This design was run with modified .lib files in place of the original ASAP7 PDK's. Gate delays, capacitances and power were changed (see the excerpt below), so these are not the results of the original ASAP7. The PDK's .lef, .gds and wire RC files are unchanged.

$ cat src/rtl/psum_binarizer.sv
// -----------------------------------------------------------------------------
// psum_binarizer
//
// Sits at the output end of the PE-row chain. It sums PASSES signed partial
// sums per output in a saturating accumulator and compares each finished sum
// against a programmable threshold. Nine binary results are packed MSB-first
// into a 9-bit activation word, which is offered downstream on a valid/ready
// handshake. The word has the same format a PE row takes on activation_in.
//
// Ports
//   clk_in          clock, all logic on the rising edge
//   rst_in          synchronous active-high reset
//   psum_valid_in   psum_in carries a value this cycle
//   psum_in         signed partial sum (WIDTH bits)
//   psum_ready_out  block accepts psum_in this cycle
//   thr_load_in     load thr_in into the threshold register
//   thr_in          signed threshold (ACC_WIDTH bits)
//   act_out         packed binary activations, first result in bit 8
//   act_valid_out   act_out holds a complete word
//   act_ready_in    downstream takes act_out this cycle
// -----------------------------------------------------------------------------
module psum_binarizer #(
    parameter int WIDTH     = 14,
    parameter int ACC_WIDTH = 16,
    parameter int PASSES    = 4
) (
    input  logic                        clk_in,
    input  logic                        rst_in,
    input  logic                        psum_valid_in,
    input  logic signed [WIDTH-1:0]     psum_in,
    output logic                        psum_ready_out,
    input  logic                        thr_load_in,
    input  logic signed [ACC_WIDTH-1:0] thr_in,
    output logic [8:0]                  act_out,
    output logic                        act_valid_out,
    input  logic                        act_ready_in
);

    localparam int PW = (PASSES > 1) ? $clog2(PASSES) : 1;
    localparam logic [PW-1:0] LAST_PASS = PW'(PASSES - 1);
    localparam logic [3:0]    LAST_BIT  = 4'd8;

    localparam logic signed [ACC_WIDTH-1:0] ACC_MAX = {1'b0, {(ACC_WIDTH-1){1'b1}}};
    localparam logic signed [ACC_WIDTH-1:0] ACC_MIN = {1'b1, {(ACC_WIDTH-1){1'b0}}};

    // Clamp a one-bit-wider sum back into the accumulator range. The two top
    // bits differ only when the addition left the representable range.
    function automatic logic signed [ACC_WIDTH-1:0] sat_acc(
        input logic signed [ACC_WIDTH:0] v
    );
        if (v[ACC_WIDTH] != v[ACC_WIDTH-1]) begin
            return v[ACC_WIDTH] ? ACC_MIN : ACC_MAX;
        end
        return v[ACC_WIDTH-1:0];
    endfunction

    // State
    logic [PW-1:0]               pass_cnt_q, pass_cnt_d;
    logic [3:0]                  bit_cnt_q,  bit_cnt_d;
    logic signed [ACC_WIDTH-1:0] acc_q,      acc_d;
    logic signed [ACC_WIDTH-1:0] thr_q,      thr_d;
    // Bit 0 of a word is never stored here: it goes straight to the output
    // register together with bits 8..1.
    logic [8:1]                  pack_q,     pack_d;
    logic [8:0]                  out_q,      out_d;
    logic                        vld_q,      vld_d;

    // Datapath
    logic                        accept;
    logic                        last_pass;
    logic                        last_bit;
    logic                        word_done;
    logic signed [ACC_WIDTH:0]   acc_base;
    logic signed [ACC_WIDTH:0]   psum_ext;
    logic signed [ACC_WIDTH:0]   sum_wide;
    logic signed [ACC_WIDTH-1:0] sum_sat;
    logic                        bin_bit;
    logic [8:0]                  new_word;

    assign last_pass = (pass_cnt_q == LAST_PASS);
    assign last_bit  = (bit_cnt_q == LAST_BIT);

    // Only the psum that would complete a word is held back while the output
    // register is still occupied and not being drained this cycle.
    assign psum_ready_out = !(vld_q && !act_ready_in && last_pass && last_bit);
    assign accept         = psum_valid_in && psum_ready_out;
    assign word_done      = accept && last_pass && last_bit;

    always_comb begin
        // The first pass of a group starts from zero rather than the stale sum.
        acc_base = (pass_cnt_q == '0) ? '0 : {acc_q[ACC_WIDTH-1], acc_q};
        psum_ext = {{(ACC_WIDTH+1-WIDTH){psum_in[WIDTH-1]}}, psum_in};
        sum_wide = acc_base + psum_ext;
        sum_sat  = sat_acc(sum_wide);
        bin_bit  = (sum_sat >= thr_q);
        new_word = {pack_q, bin_bit};
    end

    always_comb begin
        pass_cnt_d = pass_cnt_q;
        bit_cnt_d  = bit_cnt_q;
        acc_d      = acc_q;
        pack_d     = pack_q;
        out_d      = out_q;
        vld_d      = vld_q;

        if (accept) begin
            acc_d      = sum_sat;
            pass_cnt_d = last_pass ? '0 : pass_cnt_q + 1'b1;
            if (last_pass) begin
                bit_cnt_d = last_bit ? 4'd0 : bit_cnt_q + 4'd1;
                if (last_bit) begin
                    pack_d = '0;
                end else begin
                    pack_d[4'd8 - bit_cnt_q] = bin_bit;
                end
            end
        end

        // A completing word wins over a transfer: the register reloads and
        // valid stays high, so back-to-back words have no bubble.
        if (word_done) begin
            out_d = new_word;
            vld_d = 1'b1;
        end else if (vld_q && act_ready_in) begin
            vld_d = 1'b0;
        end

        // A compare in the load cycle still sees the old threshold.
        thr_d = thr_load_in ? thr_in : thr_q;
    end

    always_ff @(posedge clk_in) begin
        if (rst_in) begin
            pass_cnt_q <= '0;
            bit_cnt_q  <= '0;
            acc_q      <= '0;
            thr_q      <= '0;
            pack_q     <= '0;
            out_q      <= '0;
            vld_q      <= 1'b0;
        end else begin
            pass_cnt_q <= pass_cnt_d;
            bit_cnt_q  <= bit_cnt_d;
            acc_q      <= acc_d;
            thr_q      <= thr_d;
            pack_q     <= pack_d;
            out_q      <= out_d;
            vld_q      <= vld_d;
        end
    end

    assign act_out       = out_q;
    assign act_valid_out = vld_q;

endmodule

$ cat config.mk
export PLATFORM = asap7
export DESIGN_NAME = psum_binarizer
export DESIGN_NICKNAME = d
export VERILOG_FILES = /design/src/rtl/psum_binarizer.sv
export SDC_FILE = /design/constraint.sdc
export NUM_CORES = 1
export LEC_CHECK = 0
export ABC_AREA = 1
export BUFFER_PORTS_ARGS = -buffer_cell BUFx3_ASAP7_75t_R
export CAP_MARGIN = 25
export CORE_MARGIN = 1
export CORE_UTILIZATION = 39
export CORNER = WC
export CTS_CLUSTER_SIZE = 20
export DETAILED_ROUTE_END_ITERATION = 10
export HOLD_SLACK_MARGIN = 2.0
export SYNTH_ARGS = -nofsm -noshare
export SYNTH_HDL_FRONTEND = slang
export SYNTH_SLANG_ARGS = --single-unit
export WC_NLDM_LIB_FILES = /design/modified/asap7sc7p5t_AO_RVT_SS_nldm_211120.lib /design/modified/asap7sc7p5t_INVBUF_RVT_SS_nldm_220122.lib /design/modified/asap7sc7p5t_OA_RVT_SS_nldm_211120.lib /design/modified/asap7sc7p5t_SIMPLE_RVT_SS_nldm_211120.lib /design/modified/asap7sc7p5t_SEQ_RVT_SS_nldm_220123.lib
$ cat constraint.sdc
# times in ps, capacitances in fF
create_clock -name clk_in -period 2200 [get_ports clk_in]
set_input_delay 440 -clock clk_in [delete_from_list [all_inputs] [get_ports clk_in]]
set_output_delay 440 -clock clk_in [all_outputs]
set_load 1 [all_outputs]
$ cat asap7_excerpts/config.mk
# Some lines of asap7/config.mk
# The design's config.mk overrides what is set with ?=.
export DONT_USE_CELLS          = *x1p*_ASAP7* *xp*_ASAP7*
export DONT_USE_CELLS          += SDF* ICG*
export IO_PLACER_H             ?= M4
export IO_PLACER_V             ?= M5
export PLACE_DENSITY ?= 0.60
export MIN_ROUTING_LAYER       ?= M2
export MIN_CLK_ROUTING_LAYER   ?= M4
export MAX_ROUTING_LAYER       ?= M7
$ cat asap7_excerpts/tech.lef
# Some lines of asap7/lef/asap7_tech_1x_201209.lef
LAYER M2
  TYPE ROUTING ;
  DIRECTION HORIZONTAL ;
  WIDTH 0.018 ;
  PITCH 0.045 0.036 ;
END M2
LAYER M3
  TYPE ROUTING ;
  DIRECTION VERTICAL ;
  PITCH 0.036 ;
  WIDTH 0.018 ;
END M3
LAYER M4
  TYPE ROUTING ;
  DIRECTION HORIZONTAL ;
  PITCH 0.048 ;
  WIDTH 0.024 ;
END M4
LAYER M5
  TYPE ROUTING ;
  DIRECTION VERTICAL ;
  PITCH 0.048 ;
  WIDTH 0.024 ;
END M5
LAYER M6
  TYPE ROUTING ;
  DIRECTION HORIZONTAL ;
  PITCH 0.064 ;
  WIDTH 0.032 ;
END M6
LAYER M7
  TYPE ROUTING ;
  DIRECTION VERTICAL ;
  PITCH 0.064 ;
  WIDTH 0.032 ;
  TYPE ROUTING ;
  DIRECTION VERTICAL ;
END M7
# Some lines of asap7/lef/asap7sc7p5t_28_R_1x_220121a.lef
SITE asap7sc7p5t
  CLASS CORE ;
  SIZE 0.054 BY 0.270 ;
END asap7sc7p5t
$ cat asap7_excerpts/setRC.tcl
# Some lines of asap7/setRC.tcl
# Resistance in kohm and capacitance in fF, per um of wire. Final timing uses extracted values instead.
set_layer_rc -layer M2 -resistance 4.62311E-02 -capacitance 1.84542E-01
set_layer_rc -layer M3 -resistance 3.63251E-02 -capacitance 1.53955E-01
set_layer_rc -layer M4 -resistance 2.03083E-02 -capacitance 1.89434E-01
set_layer_rc -layer M5 -resistance 1.93005E-02 -capacitance 1.71593E-01
set_layer_rc -layer M6 -resistance 1.18619E-02 -capacitance 1.76146E-01
set_layer_rc -layer M7 -resistance 1.25311E-02 -capacitance 1.47030E-01
set_wire_rc -signal -resistance 3.23151E-02 -capacitance 1.73323E-01
set_wire_rc -clock -resistance 5.13971E-02 -capacitance 1.44549E-01
$ cat asap7_excerpts/modified/cells.lib
/* modified .lib: these are not the original PDK's values */
/* An excerpt, not the whole library; the values are the modified ones that the flow read. Cells:
   for some kinds of gate, the type with the most total area after synthesis of the first run. It
   also covers part of the worst setup path after layout of the first run. Some of that path's arcs
   have their delay table, with only the index points near the path's slews and loads. The other
   tables are samples, cut to their first index points. All files have the units and conditions of
   the first. Everything else is left out. */
/* /design/modified/asap7sc7p5t_AO_RVT_SS_nldm_211120.lib (modified) */
library (asap7sc7p5t_AO_RVT_SS_nldm_211120) {
  delay_model : table_lookup;
  capacitive_load_unit (1,ff);
  leakage_power_unit : "1pW";
  time_unit : "1ps";
  voltage_unit : "1V";
  nom_voltage : 0.63;
  lu_table_template (delay_template_7x7_x1) {
    variable_1 : input_net_transition;
    variable_2 : total_output_net_capacitance;
  }
  cell (AOI21x1_ASAP7_75t_R) {
    area : 0.11664;
    leakage_power () {
      value : 2930.21;
    }
    pin (Y) {
      direction : output;
      function : "(!A1 * !B) + (!A2 * !B)";
      timing () {
        related_pin : "A1";
        timing_sense : negative_unate;
        timing_type : combinational;
        cell_rise (delay_template_7x7_x1) {
          index_1 ("5, 10, 20");
          index_2 ("0.36, 0.72, 1.44");
          values ( \
            "21.8005, 26.2499, 34.8168", \
            "23.9525, 28.4342, 37.1251", \
            "28.025, 32.7255, 41.4622" \
          );
        }
      }
    }
    pin (A1) {
      direction : input;
      capacitance : 1.08092;
    }
    pin (A2) {
      direction : input;
      capacitance : 0.92962;
    }
    pin (B) {
      direction : input;
      capacitance : 1.11967;
    }
  }
}
/* /design/modified/asap7sc7p5t_INVBUF_RVT_SS_nldm_220122.lib (modified) */
library (asap7sc7p5t_INVBUF_RVT_SS_nldm_211120) {
  lu_table_template (delay_template_7x7_x1) {
    variable_1 : input_net_transition;
    variable_2 : total_output_net_capacitance;
  }
  power_lut_template (power_template_7x7_x1) {
    variable_1 : input_transition_time;
    variable_2 : total_output_net_capacitance;
  }
  cell (BUFx2_ASAP7_75t_R) {
    area : 0.0729;
    leakage_power () {
      value : 2979.72;
    }
    pin (Y) {
      direction : output;
      function : "A";
      timing () {
        related_pin : "A";
        timing_sense : positive_unate;
        timing_type : combinational;
        cell_rise (delay_template_7x7_x1) {
          index_1 ("5, 10, 20");
          index_2 ("1.44, 2.88, 5.76");
          values ( \
            "42.4684, 51.6864, 68.4958", \
            "45.7693, 55.0285, 71.665", \
            "52.0208, 61.1965, 78.0214" \
          );
        }
      }
    }
    pin (A) {
      direction : input;
      capacitance : 0.420395;
    }
  }
  cell (INVx1_ASAP7_75t_R) {
    area : 0.04374;
    leakage_power () {
      value : 1626.46;
    }
    pin (Y) {
      direction : output;
      function : "!A";
      timing () {
        related_pin : "A";
        timing_sense : negative_unate;
        timing_type : combinational;
        cell_fall (delay_template_7x7_x1) {
          index_1 ("40, 80, 160");
          index_2 ("0.72, 1.44, 2.88");
          values ( \
            "21.1962, 27.7695, 37.6706", \
            "28.585, 38.0608, 51.9528", \
            "38.6818, 51.7664, 70.909" \
          );
        }
      }
      internal_power () {
        related_pin : "A";
        rise_power (power_template_7x7_x1) {
          index_1 ("5, 10, 20");
          index_2 ("0.72, 1.44, 2.88");
          values ( \
            "0.0958784, 0.0973585, 0.0984107", \
            "0.0931376, 0.0952473, 0.0964876", \
            "0.0899971, 0.0914557, 0.09301" \
          );
        }
      }
    }
    pin (A) {
      direction : input;
      capacitance : 0.706095;
    }
  }
}
/* /design/modified/asap7sc7p5t_OA_RVT_SS_nldm_211120.lib (modified) */
library (asap7sc7p5t_OA_RVT_SS_nldm_211120) {
  lu_table_template (delay_template_7x7_x1) {
    variable_1 : input_net_transition;
    variable_2 : total_output_net_capacitance;
  }
  cell (OA21x2_ASAP7_75t_R) {
    area : 0.10206;
    leakage_power () {
      value : 3818.39;
    }
    pin (Y) {
      direction : output;
      function : "(A1 * B) + (A2 * B)";
      timing () {
        related_pin : "A1";
        timing_sense : positive_unate;
        timing_type : combinational;
        cell_rise (delay_template_7x7_x1) {
          index_1 ("5, 10, 20");
          index_2 ("1.44, 2.88, 5.76");
          values ( \
            "47.1078, 56.1592, 71.9575", \
            "49.4963, 58.5602, 74.3636", \
            "54.8819, 63.9026, 79.718" \
          );
        }
      }
    }
    pin (A1) {
      direction : input;
      capacitance : 0.630996;
    }
    pin (A2) {
      direction : input;
      capacitance : 0.667797;
    }
    pin (B) {
      direction : input;
      capacitance : 0.653878;
    }
  }
}
/* /design/modified/asap7sc7p5t_SIMPLE_RVT_SS_nldm_211120.lib (modified) */
library (asap7sc7p5t_SIMPLE_RVT_SS_nldm_211120) {
  lu_table_template (delay_template_7x7_x1) {
    variable_1 : input_net_transition;
    variable_2 : total_output_net_capacitance;
  }
  power_lut_template (power_template_7x7_x1) {
    variable_1 : input_transition_time;
    variable_2 : total_output_net_capacitance;
  }
  cell (AND2x2_ASAP7_75t_R) {
    area : 0.08748;
    leakage_power () {
      value : 5600.98;
    }
    pin (Y) {
      direction : output;
      function : "(A * B)";
      timing () {
        related_pin : "B";
        timing_sense : positive_unate;
        timing_type : combinational;
        cell_fall (delay_template_7x7_x1) {
          index_1 ("80, 160, 320");
          index_2 ("1.44, 2.88");
          values ( \
            "68.1871, 74.7875", \
            "88.203, 95.3056", \
            "114.666, 122.743" \
          );
        }
      }
    }
    pin (A) {
      direction : input;
      capacitance : 0.416171;
    }
    pin (B) {
      direction : input;
      capacitance : 0.456061;
    }
  }
  cell (MAJx2_ASAP7_75t_R) {
    area : 0.13122;
    leakage_power () {
      value : 7237.85;
    }
    pin (Y) {
      direction : output;
      function : "(A * B) + (A * C) + (B * C)";
      timing () {
        related_pin : "A";
        timing_sense : positive_unate;
        timing_type : combinational;
        cell_rise (delay_template_7x7_x1) {
          index_1 ("5, 10");
          index_2 ("1.44, 2.88");
          values ( \
            "40.9059, 48.5034", \
            "42.8737, 50.45" \
          );
        }
      }
    }
    pin (A) {
      direction : input;
      capacitance : 0.544762;
    }
    pin (B) {
      direction : input;
      capacitance : 1.02531;
    }
    pin (C) {
      direction : input;
      capacitance : 0.864969;
    }
  }
  cell (NAND2x1_ASAP7_75t_R) {
    area : 0.08748;
    leakage_power () {
      value : 2376.37;
    }
    pin (Y) {
      direction : output;
      function : "(!A) + (!B)";
      timing () {
        related_pin : "A";
        timing_sense : negative_unate;
        timing_type : combinational;
        cell_fall (delay_template_7x7_x1) {
          index_1 ("20, 40, 80");
          index_2 ("0.72, 1.44, 2.88");
          values ( \
            "17.9129, 22.0897, 29.8979", \
            "22.3581, 27.364, 36.2453", \
            "28.4574, 35.07, 45.9709" \
          );
        }
      }
    }
    pin (A) {
      direction : input;
      capacitance : 1.04514;
    }
    pin (B) {
      direction : input;
      capacitance : 1.04462;
    }
  }
  cell (NOR2x1_ASAP7_75t_R) {
    area : 0.08748;
    leakage_power () {
      value : 2069.37;
    }
    pin (Y) {
      direction : output;
      function : "(!A * !B)";
      timing () {
        related_pin : "B";
        timing_sense : negative_unate;
        timing_type : combinational;
        cell_fall (delay_template_7x7_x1) {
          index_1 ("20, 40, 80");
          index_2 ("0.72, 1.44, 2.88");
          values ( \
            "16.696, 20.8235, 28.521", \
            "22.2455, 27.8658, 36.6441", \
            "30.1254, 38.0384, 50.0848" \
          );
        }
      }
      internal_power () {
        related_pin : "B";
        rise_power (power_template_7x7_x1) {
          index_1 ("5, 10, 20");
          index_2 ("0.72, 1.44");
          values ( \
            "0.155785, 0.158052", \
            "0.151608, 0.154328", \
            "0.148238, 0.150451" \
          );
        }
      }
    }
    pin (A) {
      direction : input;
      capacitance : 0.902597;
    }
    pin (B) {
      direction : input;
      capacitance : 0.917428;
    }
  }
  cell (OR2x2_ASAP7_75t_R) {
    area : 0.08748;
    pin (Y) {
      direction : output;
      function : "(A) + (B)";
      timing () {
        related_pin : "B";
        timing_sense : positive_unate;
        timing_type : combinational;
        cell_fall (delay_template_7x7_x1) {
          index_1 ("20, 40, 80");
          index_2 ("1.44, 2.88, 5.76");
          values ( \
            "46.5539, 52.835, 63.1687", \
            "54.0434, 60.2749, 70.5539", \
            "65.9177, 72.428, 83.0441" \
          );
        }
      }
    }
    pin (A) {
      direction : input;
      capacitance : 0.586562;
    }
    pin (B) {
      direction : input;
      capacitance : 0.603658;
    }
  }
  cell (OR3x1_ASAP7_75t_R) {
    area : 0.08748;
    leakage_power () {
      value : 1598.31;
    }
    pin (Y) {
      direction : output;
      function : "(A) + (B) + (C)";
    }
    pin (A) {
      direction : input;
      capacitance : 0.680982;
    }
    pin (B) {
      direction : input;
      capacitance : 0.63352;
    }
    pin (C) {
      direction : input;
      capacitance : 0.634166;
    }
  }
  cell (XOR2x2_ASAP7_75t_R) {
    area : 0.16038;
    leakage_power () {
      value : 5068.96;
    }
    pin (Y) {
      direction : output;
      function : "(A * !B) + (!A * B)";
      timing () {
        related_pin : "A";
        timing_sense : positive_unate;
        timing_type : combinational;
        when : "!B";
        cell_rise (delay_template_7x7_x1) {
          index_1 ("5, 10, 20");
          index_2 ("1.44, 2.88");
          values ( \
            "51.1866, 60.6477", \
            "53.4437, 62.8845", \
            "57.3317, 66.7722" \
          );
        }
      }
    }
    pin (A) {
      direction : input;
      capacitance : 0.821837;
    }
    pin (B) {
      direction : input;
      capacitance : 0.874121;
    }
  }
}
/* /design/modified/asap7sc7p5t_SEQ_RVT_SS_nldm_220123.lib (modified) */
library (asap7sc7p5t_SEQ_RVT_SS_nldm_220123) {
  lu_table_template (delay_template_7x7) {
    variable_1 : input_net_transition;
    variable_2 : total_output_net_capacitance;
  }
  power_lut_template (passive_power_template_7x1) {
    variable_1 : input_transition_time;
  }
  cell (DFFHQNx1_ASAP7_75t_R) {
    area : 0.2916;
    leakage_power () {
      value : 7618.74;
    }
    pin (QN) {
      direction : output;
      function : "IQN";
      timing () {
        related_pin : "CLK";
        timing_sense : non_unate;
        timing_type : rising_edge;
        cell_fall (delay_template_7x7) {
          index_1 ("40, 80, 160");
          index_2 ("2.88, 5.76, 11.52");
          values ( \
            "177.482, 210.449, 264.417", \
            "195.864, 228.827, 282.813", \
            "221.674, 254.639, 308.686" \
          );
        }
      }
    }
    pin (CLK) {
      direction : input;
      capacitance : 0.437705;
      internal_power () {
        when : "(!D * !QN)";
        fall_power (passive_power_template_7x1) {
          index_1 ("5, 10");
          values ( \
            "0.577667, 0.574975" \
          );
        }
      }
    }
    pin (D) {
      direction : input;
      capacitance : 0.514231;
    }
    ff (IQN,IQNN) {
      clocked_on : "CLK";
      next_state : "!D";
    }
  }
}
Results with the modified .lib:
# Cells and area after synthesis of the first run, for the excerpt's cell types
synth_cells_by_type:
  columns: ["cell_type", "count", "area_um2"]
  rows:
  - ["DFFHQNx1", 56, 16.330]
  - ["NOR2x1", 111, 9.710]
  - ["INVx1", 95, 4.155]
  - ["OA21x2", 39, 3.980]
  - ["NAND2x1", 31, 2.712]
  - ["AOI21x1", 21, 2.449]
  - ["AND2x2", 17, 1.487]
  - ["BUFx2", 13, 0.948]
  - ["OR3x1", 7, 0.612]
  - ["MAJx2", 4, 0.525]
  - ["XOR2x2", 2, 0.321]
  - ["OR2x2", 3, 0.262]
  - ["other types (23)", 153, 20.485]
  - ["total", 552, 63.977]

# Worst setup path after layout of the first run, arc by arc
# With extracted wires. A load is pins plus wire; the timer also models wire resistance, so a delay can differ from the table's value at that load.
layout_path_start:
  path_type: "register to register"
  launch_clk_at_ps: 164.1
layout_arcs:
  columns: ["cell_type", "arc", "edges", "wire_delay_in_ps", "in_slew_ps", "fanout", "load_fF", "arc_delay_ps"]
  rows:
  - ["DFFHQNx1", "CLK->QN", "rise->fall", 0.0, 86.9, 6, 6.28, 235.6]
  - ["NAND2x2", "A->Y", "fall->rise", 0.6, 153.6, 23, 21.96, 164.9]
  - ["NAND2x1", "B->Y", "rise->fall", 4.5, 238.4, 3, 2.41, 66.9]
  - ["AND2x2", "B->Y", "fall->fall", 0.1, 88.0, 1, 0.96, 67.9]
  - ["NOR2x1", "B->Y", "fall->rise", 0.0, 20.7, 2, 1.95, 26.7]
  - ["INVx1", "A->Y", "rise->fall", 0.1, 41.6, 3, 2.81, 37.6]
  - ["OR2x2", "B->Y", "fall->fall", 0.2, 43.6, 2, 2.27, 58.7]
  - ["NOR3x1", "B->Y", "fall->rise", 0.1, 26.6, 2, 3.17, 41.3]
  - ["NOR2x2", "B->Y", "rise->fall", 0.1, 68.7, 3, 4.25, 40.4]
  - ["NOR2x2", "B->Y", "fall->rise", 0.6, 50.7, 2, 3.16, 32.4]
  - ["NOR2x2", "B->Y", "rise->fall", 0.2, 41.5, 2, 2.94, 28.5]
  - ["NOR2x2", "B->Y", "fall->rise", 0.2, 34.1, 2, 3.15, 28.4]
  - ["[... 11 more ...]", null, null, null, null, null, null, null]
  - ["NOR2x1", "B->Y", "rise->fall", 0.1, 54.5, 1, 1.09, 28.4]
  - ["NOR2x1", "B->Y", "fall->rise", 0.1, 30.5, 2, 2.31, 32.4]
  - ["NAND2x1", "A->Y", "rise->fall", 0.3, 46.4, 1, 1.00, 25.4]
  - ["NOR2x1", "B->Y", "fall->rise", 0.1, 22.9, 1, 0.95, 20.1]
  - ["NOR2x1", "B->Y", "rise->fall", 0.0, 24.8, 1, 1.21, 21.0]
  - ["NOR2x1", "B->Y", "fall->rise", 0.2, 24.9, 1, 0.97, 20.8]
  - ["NOR2x1", "B->Y", "rise->fall", 0.0, 25.7, 1, 1.02, 20.2]
  - ["NOR2x1", "A->Y", "fall->rise", 0.1, 25.9, 1, 1.72, 28.4]
  - ["NOR2x2", "A->Y", "rise->fall", 0.1, 40.1, 8, 10.92, 51.7]
  - ["NOR2x2", "B->Y", "fall->rise", 1.3, 73.6, 2, 1.95, 29.9]
  - ["NOR2x1", "B->Y", "rise->fall", 0.1, 39.1, 1, 1.89, 30.2]
  - ["NOR2x2", "B->Y", "fall->rise", 0.1, 58.8, 1, 0.71, 20.9]
layout_capture:
  arrival_time_ps: 2065.6
  required_ps: 2334.2
  setup_slack_ps: 268.6

Results with the modified .lib:
==> key figures, run 1 <==
STA
  – Tmin final: 1931 ps
  – Relative slew slack: 25.5%
  – WHS: 171 ps
  – Slew Viols, Final: 0
  – RSZ-0062 raised after global routing: no
  – Slew @ Worst Pin: 238 ps
  – Final Setup Violations: 0
  – Highest clock rate: 0.518 GHz
  – Period utilisation layout: 87.8%
  – Setup TNS: 0 ps
  – Hold Fails Final Rpt: 0
  – Clk_skew: 12.4 ps

Clock network
  – Deepest clock path buffer count: 2
  – Worst-Skew Late Latency: 166 ps
  – CTS tree: built
  – TritonCTS Buffers: 5
  – # resized after CTS: 0
  – CTS Hold Buffers Added: 0
  – Post-CTS Setup Bufs: 0
  – Clock root buffer master: BUFx4
  – Clk slew on worst S/H paths: 87 ps
  – H-tree depth: 2
  – Clk sinks: 56

Finish
  – Syn-to-layout area delta: 9.07%
  – Fill cell count: 811
  – Commonest non-fill, non-tap cell in the layout: NOR2x1
  – Nets@finish: 626
  – Highest-count cells in the layout ignoring fill and taps: NOR2x1, INVx1, DFFHQNx1
  – Register area: around 16 µm²
  – Area taken by multi-input logic gates: 41.1 µm²
  – ANT cells: 0
  – Share of cells above drive strength 1: 28.1%

Yosys
  – Avg Cell Area, Syn: roughly 0.12 µm²
  – Async SR Flop Fraction: 0%
  – Cells after Synth: 552
  – Sequential share of the synthesized area: 25.5%
  – Synthesized area: 64.0 µm²
  – Syn_nets: 589
  – Area share of the largest cell type after synthesis: 25.5%
  – Yosys top cell by area: DFFHQNx1
  – Top_reg_cell synth: DFFHQNx1
  – #FFs+latches synth: 56
  – Post-synth cell types: 35
  – Syn. warnings: 1
  – Synth top area cells: DFFHQNx1, NOR2x1, NOR3x1, INVx1, OA21x2

Setup path
  – Worst-path maximum fanout: 23
  – CP max stage cell: DFFHQNx1
  – Crit Path Class: reg -> reg
  – Req. time, crit path: around 2300 ps
  – Critical Path AT: 2066 ps
  – Delay of the slowest critical-path stage: 236 ps
  – Critical R2R Launch: pass_cnt_q[1]
  – Critical path origin: pass_cnt_q[1]
  – Crit end category: register
  – Most used cell, CP: NOR2x1
  – Critical Path Source Type: register

Floorplanning
  – Initial Util: about 40%
  – Core area: between 150 and 200 µm²
  – Die Area: 219 µm²
  – Die Height: between 10 and 15 µm
  – Die width: 14.8 µm
  – IO Count: 46
  – Std-Cell Rows: 47

Place
  – Detailed placement HPWL: about 920 µm
  – Placer Congestion: 0.539
  – Port bufs: 45

Power
  – Pwr Density: roughly 1000 nW/µm²
  – Peak VDD IR: 0.340 mV
  – Total power: 72.1 µW
  – Lkg Pwr: 1480 nW

Route
  – Routed WL per cell: 1.68 µm
  – Vias per cell: 6.22
  – Detailed Route Iter0 Violations: 47
  – WL M2: a little under 500 µm
  – # DRC: 0
  – WL final: around 1.1 mm
  – Total iterations of the first detailed-routing run: 4
  – WL M3: 555 µm
  – DR vias: 4255
  – WL M4: 73 µm
  – Detail Route Antenna Nets: 0

GRT
  – Vias in the first global route: 4076
  – Largest net degree at the start of global routing: 26
  – GR Overflow Total: 0
  – GRT Total Usage: 6.74%
  – First-pass GRT wire length: 1.87 mm

Status
  – Run status: finished, final reports clean

Hold path
  – Worst hold path class: reg -> reg
  – Worst Min Path Start: pack_q[5]

Job
  – Max-cap viol count: 0
[logic make-up after synthesis]
kind of cell,synth area share [%]
flip-flops,25.5
AO/OA/AOI/OAI,17.2
buffers and inverters,10.2
adder cells (fa/ha/maj),1.46
XOR/XNOR,0.501
AND/OR/NAND/NOR,45.1
[through the flow]
step	instance area (µm²)	utilization, %	worst slack (ps)	cells
final	69.8	43.1	269	684
after floorplan	64.0	-	398	552
after global routing	69.8	43.1	158	684
after detailed placement	69.0	42.7	221	676
after global placement	69.0	42.7	255	676
after CTS	69.8	43.1	264	684
[state kept, by name, indices dropped and copies added, names as in the netlist]
signal and count:
thr_q 16, act_valid_out 1, pass_cnt_q 2, act_out 9, bit_cnt_q 4, acc_q 16
pack_q 8
[Yosys cell counts, types with 4 or more instances]
cell        n
AND2x2     17
AND3x1     17
AO21x1     26
AO22x1      8
AOI21x1    21
BUFx2      13
DFFHQNx1   56
INVx1      95
MAJx2       4
NAND2x1    31
NAND2x2     4
NAND3x1     4
NOR2x1    111
NOR2x2     23
NOR3x1     38
OA211x2     5
OA21x2     39
OAI21x1     4
OR3x1       7
[layer usage]
metal | track usage, % | share of wire, % | up-vias
M1 | - | - | 1809
M2 | 15.7 | 43 | 2274
M3 | 13.5 | 48 | 141
M4 | 2.12 | 6.4 | 31
M5 | 1.33 | 2.1 | 0
M6 | 0 | 0 | 0
M7 | 0 | 0 | -
[where the power goes]
| group | switching [mW] | internal [mW] |
|---|---|---|
| logic | 0.0159 | 0.00928 |
| clock network | 0.00835 | 0.00398 |
| registers | 0.000966 | 0.0322 |
[layout make-up]
type                       count  share of cell area (%)
clock inverter                 3                   0.397
inverter                      96                    6.06
timing repair buffer          52                    6.52
multi-input combinational    378                    59.0
sequential                    56                    23.4
clock buffer                   5                   0.731
tap                           94                    3.93
[worst paths after layout]
| path | endpoint | slack (ps) | depth (start not counted) |
|---|---|---|---|
| hold / removal | act_out[5] | 171 | 2 |
| setup reg to reg | act_out[0] | 269 | 33 |
| setup / recovery | act_out[0] | 269 | 33 |
| hold reg to reg | act_out[5] | 171 | 2 |
[critical path, delay by kind of cell, from the launching register on]
kind / cells / cell delay [ps]
and+or+nand+nor: 28 / 1188
DFF: 1 / 236
buffers and inverters: 3 / 197
adders and majority gates: 1 / 182
AOI/OAI and AO/OA: 1 / 86
Power figures use the tool's default switching activity.
==> inputs of run 2 (changes only) <==
ABC_AREA = unset   (was 1)
Results with the modified .lib:
==> run 2 against run 1 <==
Power increased by 7.6%. Worst setup slack got worse by 170 ps. Clock power grew 25%. Clock skew increased by 0.23 ps. Sequential cell count unchanged. Synthesized area shrank 6.0%. Die area shrank 5.2%. Clock-buffer cell count up 2. Fmax down 8.1%.
==> key figures, run 2 <==
Job
  – Max-cap viol count: 0 (unchanged)

Place
  – Placer Congestion: 0.556 (was 0.539)
  – Detailed placement HPWL: 955 µm (was 916 µm)
  – Inst Count DP: 620 (was 676)
  – Port bufs: 45 (unchanged)
  – Setup WS pre-CTS: -42.1 ps (was 221 ps)

Finish
  – Syn-to-layout area delta: 10.9% (was 9.07%)
  – Final Non-Filler Cells: 628 (was 684)
  – Nets@finish: 574 (was 626)
  – ANT cells: 0 (unchanged)
  – Share of cells above drive strength 1: 43.5% (was 28.1%)
  – Highest-count cells in the layout ignoring fill and taps: INVx1, BUFx3, OA211x2 (was NOR2x1, INVx1, DFFHQNx1)
  – Commonest non-fill, non-tap cell in the layout: INVx1 (was NOR2x1)

Setup path
  – Crit end category: register (unchanged)
  – Critical Path Source Type: register (unchanged)
  – Worst-path maximum fanout: 14 (was 23)
  – Critical Path AT: 2271 ps (was 2066 ps)
  – Crit Path Class: reg -> reg (unchanged)
  – Reg2reg path depth: 23 (was 33)
  – Req. time, crit path: 2371 ps (was 2334 ps)

Yosys
  – Yosys top cell by area: DFFHQNx1 (unchanged)
  – Area share of the largest cell type after synthesis: 27.2% (was 25.5%)
  – Async SR Flop Fraction: 0% (unchanged)
  – Synthesized area: 60.1 µm² (was 64.0 µm²)
  – Avg Cell Area, Syn: 0.120 µm² (was 0.116 µm²)
  – Post-synth cell types: 41 (was 35)
  – Cells after Synth: 500 (was 552)
  – Count leader, synth: INVx1 (was NOR2x1)
  – Top post-synthesis cells by count: INVx1, DFFHQNx1, OA211x2, AO21x1, NAND2x1 (was NOR2x1, INVx1, DFFHQNx1, OA21x2, NOR3x1)
  – Syn. warnings: 1 (unchanged)
  – Sequential share of the synthesized area: 27.2% (was 25.5%)
  – Synth top area cells: DFFHQNx1, OA211x2, AO21x1, NAND2x1, INVx1 (was DFFHQNx1, NOR2x1, NOR3x1, INVx1, OA21x2)
  – #FFs+latches synth: 56 (unchanged)
  – Syn_nets: 537 (was 589)
  – Top_reg_cell synth: DFFHQNx1 (unchanged)

Floorplanning
  – Die Area: 208 µm² (was 219 µm²)
  – Std-Cell Rows: 45 (was 47)
  – Core area: 150 µm² (was 162 µm²)
  – Die Height: 14.4 µm (was 14.8 µm)
  – IO Count: 46 (unchanged)
  – Die width: 14.4 µm (was 14.8 µm)
  – Initial Util: 40.0% (was 39.6%)

GRT
  – Vias in the first global route: 4158 (was 4076)
  – Largest net degree at the start of global routing: 46 (was 26)
  – M3 GRT Util: 13.0% (was 13.5%)
  – GR Overflow Total: 0 (unchanged)
  – GRT Total Usage: 7.50% (was 6.74%)
  – Global Route M4 Usage: 1.67% (was 2.12%)
  – GRT Max-Usage Layer: M2 (unchanged)
  – M2 Track Usage GR: 20.2% (was 15.7%)
  – First-pass GRT wire length: 2.05 mm (was 1.87 mm)

Route
  – Routed WL per cell: 2.03 µm (was 1.68 µm)
  – Detailed Route Iter0 Violations: 81 (was 47)
  – Vias per cell: 7.50 (was 6.22)
  – WL M4: 108 µm (was 73 µm)
  – DR vias: 4712 (was 4255)
  – # DRC: 0 (unchanged)
  – Total iterations of the first detailed-routing run: 4 (unchanged)
  – Detail Route Antenna Nets: 0 (unchanged)
  – WL M3: 556 µm (was 555 µm)
  – WL M2: 583 µm (was 496 µm)
  – WL final: 1.27 mm (was 1.15 mm)

Hold path
  – Number of cells on the worst hold path: 2 (unchanged)
  – Worst hold path class: reg -> reg (unchanged)

Power
  – Logic pwr share: 36.1% (was 36.4%)
  – Switch Pwr: 22.8 µW (was 25.2 µW)
  – P_int: 53.2 µW (was 45.4 µW)
  – Pwr Density: 1160 nW/µm² (was 1030 nW/µm²)
  – Lkg Pwr: 1490 nW (was 1480 nW)
  – Reg power frac: 44.0% (was 46.5%)
  – Switching Fraction: 29.5% (was 34.9%)
  – Peak VDD IR: 0.372 mV (was 0.340 mV)
  – Total power: 77.5 µW (was 72.1 µW)
  – Clk pwr share: 19.9% (was 17.1%)

STA
  – Slew @ Worst Pin: 275 ps (was 238 ps)
  – Setup TNS: 0 ps (unchanged)
  – Highest clock rate: 0.476 GHz (was 0.518 GHz)
  – Relative slew slack: 14.2% (was 25.5%)
  – Setup WS post-layout: 99.5 ps (was 269 ps)
  – Hold Fails Final Rpt: 0 (unchanged)
  – RSZ-0062 raised after global routing: no (unchanged)
  – WHS: 180 ps (was 171 ps)
  – Tmin final: 2101 ps (was 1931 ps)
  – Final Setup Violations: 0 (unchanged)
  – Period utilisation layout: 95.5% (was 87.8%)
  – Clk_skew: 12.6 ps (was 12.4 ps)
  – Slew Viols, Final: 0 (unchanged)

Clock network
  – Clk slew on worst S/H paths: 87 ps (about the same)
  – Clk sinks: 56 (unchanged)
  – Worst-Skew Late Latency: 162 ps (was 166 ps)
  – # resized after CTS: 0 (unchanged)
  – Deepest clock path buffer count: 2 (unchanged)
  – CTS tree: built (unchanged)
  – H-tree depth: 2 (unchanged)
  – Clock root buffer master: BUFx4 (unchanged)
  – CTS Hold Buffers Added: 0 (unchanged)
  – Post-CTS Setup Bufs: 0 (unchanged)
  – TritonCTS Buffers: 5 (unchanged)

Status
  – Run status: finished, final reports clean (unchanged)
==> run 2: per-stage QoR <==
| stage | area, µm² | util, % |
|---|---|---|
| after floorplan | 60.1 | - |
| final | 66.7 | 44.4 |
| after detailed placement | 65.5 | 43.6 |
| after global routing | 66.7 | 44.4 |
| after CTS | 66.7 | 44.4 |
| after global placement | 65.5 | 43.6 |
==> run 2: power by group through the flow <==
stage / Clock, mW / Combinational (mW) / Sequential, mW
floorplan: 0 / 0.0240 / 0.0348
global placement: 0 / 0.0277 / 0.0352
detailed placement: 0 / 0.0278 / 0.0352
CTS: 0.0157 / 0.0279 / 0.0341
global route: 0.0163 / 0.0293 / 0.0342
finish: 0.0154 / 0.0280 / 0.0341
==> run 2: layer usage <==
layer,share of wire [%],up-vias
M4,8.5,29
M2,46,2605
M6,0,0
M1,-,1828
M5,2.0,0
M7,0,-
M3,44,250
==> run 2: kinds of logic after synthesis <==
kind of cell,after synthesis,synth area share [%]
AO/OA/AOI/OAI,161,30.2
XOR/XNOR,29,7.76
adder cells (fa/ha/maj),21,4.83
buffers and inverters,92,8.66
flip-flops,56,27.2
AND/OR/NAND/NOR,141,21.3
==> run 2: final timing paths <==
check / to / slack (ps) / from
worst min register to register: pack_q[1] / 180 / pack_q[1]
worst min-delay path: pack_q[1] / 180 / pack_q[1]
worst max register to register: pack_q[1] / 99 / pass_cnt_q[1]
worst max-delay path: pack_q[1] / 99 / pass_cnt_q[1]
==> run 2: area by class of cell <==
class | count | area (µm²)
clock buffers | 7 | 1.04
flip-flops and latches | 56 | 16.4
multi-input cells | 352 | 38.6
clock inverters | 1 | 0.102
fillers | 776 | 83.6
repair buffers | 58 | 5.13
inverters | 64 | 2.84
well taps | 90 | 2.62
==> run 2: critical path, cell delays in order, from the launching register on <==
cell and delay [ps]:
DFFHQNx2 246, BUFx3 131, AO21x1 92, XOR2x2 98, NOR2x1 27, AO21x1 75
OAI21x1 50, OA21x2 88, OA21x2 69, OA22x2 69, OAI22x1 47, FAx1 116
BUFx3 116, MAJx2 84, OA211x2 74, AOI22x1 38, MAJx2 68, MAJx2 58
MAJx2 56, OA211x2 93, OR4x1 71, AO221x1 89, AO221x2 135, AO32x1 116
==> inputs of run 3 (changes only) <==
CAP_MARGIN = 0   (was 25)
CORE_MARGIN = 2   (was 1)
Results with the modified .lib:
==> run 3 against run 2 <==
Via count decreased by 1.6%. Hold slack got worse by 0.74 ps. First-iteration DRC count increased by 120%. Critical path depth unchanged. Utilization decreased by 0.11 points. Wire length increased by 1.9%. Sequential cell count unchanged. Largest cell class unchanged. Highest routed layer unchanged.
==> key figures, run 3 (synthesized netlist as in run 2, its figures left out) <==
Power
  – Peak VDD IR: 0.338 mV (was 0.372 mV)
  – Pwr Density: 1120 nW/µm² (was 1160 nW/µm²)
  – Lkg Pwr: 1470 nW (was 1490 nW)

Floorplanning
  – IO Count: 46 (unchanged)
  – Die width: 16.4 µm (was 14.4 µm)
  – Core area: 150 µm² (about the same)
  – Die Height: 16.4 µm (was 14.4 µm)
  – Std-Cell Rows: 45 (unchanged)
  – Initial Util: 40.2% (was 40.0%)
  – Die Area: 269 µm² (was 208 µm²)

Finish
  – Syn-to-layout area delta: 10.2% (was 10.9%)
  – Commonest non-fill, non-tap cell in the layout: INVx1 (unchanged)
  – Final Util: 44.3% (was 44.4%)
  – Register area: 16.4 µm² (unchanged)
  – Final Non-Filler Cells: 627 (was 628)
  – ANT cells: 0 (unchanged)
  – Fill cell count: 766 (was 776)
  – Area taken by multi-input logic gates: 38.6 µm² (unchanged)
  – Final instance area: 66.2 µm² (was 66.7 µm²)
  – Highest-count cells in the layout ignoring fill and taps: INVx1, BUFx3, OA211x2 (unchanged)
  – Nets@finish: 573 (was 574)
  – Share of cells above drive strength 1: 43.4% (was 43.5%)

Setup path
  – Critical Path End: pack_q[4] (was pack_q[1])
  – Critical Path Source Type: register (unchanged)
  – Critical Path AT: 2271 ps (about the same)
  – Buf/Inv on CP: 2 (unchanged)
  – CP max stage cell: DFFHQNx2 (unchanged)
  – Crit end category: register (unchanged)
  – Critical R2R Launch: pass_cnt_q[1] (unchanged)
  – Reg2Reg Setup Slack: 98 ps (was 99 ps)
  – Critical path origin: pass_cnt_q[1] (unchanged)
  – Req. time, crit path: 2369 ps (was 2371 ps)
  – Largest delay share family, worst path: compound AO/OA/AOI/OAI gates (unchanged)
  – Delay of the slowest critical-path stage: 246 ps (about the same)
  – FF-to-FF End: pack_q[4] (was pack_q[1])
  – Worst-path maximum fanout: 14 (unchanged)
  – CP cell instances: BUFx3 -> AO21x1 -> XOR2x2 -> NOR2x1 -> AO21x1 -> OAI21x1 -> OA21x2 -> OA21x2 -> OA22x2 -> OAI22x1 -> FAx1 -> BUFx3 -> MAJx2 -> OA211x2 -> AOI22x1 -> MAJx2 -> MAJx2 -> MAJx2 -> OA211x2 -> OR4x1 -> AO221x1 -> AO221x2 -> AO32x1 (unchanged)
  – Crit Path Class: reg -> reg (unchanged)
  – Most used cell, CP: MAJx2 (unchanged)
  – Stages on worst setup path: 23 (unchanged)
  – Reg2reg path depth: 23 (unchanged)

GRT
  – GR Overflow Total: 0 (unchanged)
  – Vias in the first global route: 4208 (was 4158)
  – First-pass GRT wire length: 2.07 mm (was 2.05 mm)
  – Largest net degree at the start of global routing: 46 (unchanged)
  – GRT Total Usage: 5.81% (was 7.50%)

Clock network
  – Clk sinks: 56 (unchanged)
  – Deepest clock path buffer count: 2 (unchanged)
  – Post-CTS Setup Bufs: 0 (unchanged)
  – CTS tree: built (unchanged)
  – # resized after CTS: 0 (unchanged)
  – TritonCTS Buffers: 5 (unchanged)
  – H-tree depth: 2 (unchanged)
  – Clock root buffer master: BUFx4 (unchanged)
  – Worst-Skew Late Latency: 160 ps (was 162 ps)
  – CTS Hold Buffers Added: 0 (unchanged)
  – Clk slew on worst S/H paths: 83 ps (was 87 ps)

STA
  – Clk_skew: 11.1 ps (was 12.6 ps)
  – Final Setup Violations: 0 (unchanged)
  – Tmin final: 2102 ps (was 2101 ps)
  – Relative slew slack: 14.7% (was 14.2%)
  – Highest clock rate: 0.476 GHz (about the same)
  – Slew @ Worst Pin: 273 ps (was 275 ps)
  – RSZ-0062 raised after global routing: no (unchanged)
  – Setup WS post-layout: 97.5 ps (was 99.5 ps)
  – Hold Fails Final Rpt: 0 (unchanged)
  – Slew Viols, Final: 0 (unchanged)
  – Period utilisation layout: 95.6% (was 95.5%)
  – Setup TNS: 0 ps (unchanged)

Place
  – Setup WS pre-CTS: -48.6 ps (was -42.1 ps)
  – Placer Congestion: 0.571 (was 0.556)
  – Port bufs: 45 (unchanged)
  – Cell area after placement: 65.4 µm² (was 65.5 µm²)
  – Inst Count DP: 619 (was 620)
  – Detailed placement HPWL: 992 µm (was 955 µm)

Status
  – Run status: finished, final reports clean (unchanged)

Route
  – Detail Route Antenna Nets: 0 (unchanged)
  – Routed WL per cell: 2.07 µm (was 2.03 µm)
  – WL final: 1.30 mm (was 1.27 mm)
  – # DRC: 0 (unchanged)
  – Detailed Route Iter0 Violations: 177 (was 81)
  – Vias per cell: 7.40 (was 7.50)
  – Total iterations of the first detailed-routing run: 4 (unchanged)
  – DR vias: 4637 (was 4712)

Job
  – Max-cap viol count: 0 (unchanged)

Hold path
  – Worst hold path class: reg -> reg (unchanged)
run 3: cell count changes in the layout (fill, tap and decap cells not counted), sizes merged:
cell	previous run	this run
INV	65	66
BUF	65	63
run 3: power breakdown:
group	internal (mW)	switching, mW	leakage (nW)
clock network	0.00427	0.00769	21.3
registers	0.0323	0.00143	371
logic	0.0136	0.0132	1080
run 3: worst min-delay path: stages, from the launching register on:
cell      delay [ps]
DFFHQNx1         150
INVx1             23
AO32x1            66
run 3: metrics by stage:
| stage | hold slack [ps] | power [mW] |
|---|---|---|
| floorplan | 178 | 0.0588 |
| global placement | 183 | 0.0629 |
| detailed placement | 183 | 0.0630 |
| CTS | 181 | 0.0743 |
| global route | 191 | 0.0763 |
| finish | 179 | 0.0740 |
run 3: cell type report:
type	instances	share of cell area, %
Tap cell	90	3.96
Multi-Input combinational cell	352	58.3
Clock inverter	2	0.242
Inverter	64	4.29
Clock buffer	6	0.925
Sequential cell	56	24.7
Timing Repair Buffer	57	7.62
run 3: worst min path at each step:
stage               from   endpoint  cells past startpoint
2_1_floorplan  pack_q[1]  pack_q[1]                      2
3_3_place_gp   pack_q[2]  pack_q[2]                      2
3_5_place_dp   pack_q[5]  pack_q[5]                      2
4_1_cts        pack_q[5]  pack_q[5]                      2
5_1_grt        pack_q[5]  pack_q[5]                      2
6_report       pack_q[5]  pack_q[5]                      2
run 3: metal layers:
| metal | vias up | global-route usage [%] | routed length (µm) |
|---|---|---|---|
| M7 | - | 0 | 0 |
| M6 | 0 | 0 | 0 |
| M5 | 0 | 1.52 | 39 |
| M4 | 28 | 1.80 | 118 |
| M3 | 249 | 10.2 | 551 |
| M2 | 2533 | 14.8 | 588 |
| M1 | 1827 | - | - |
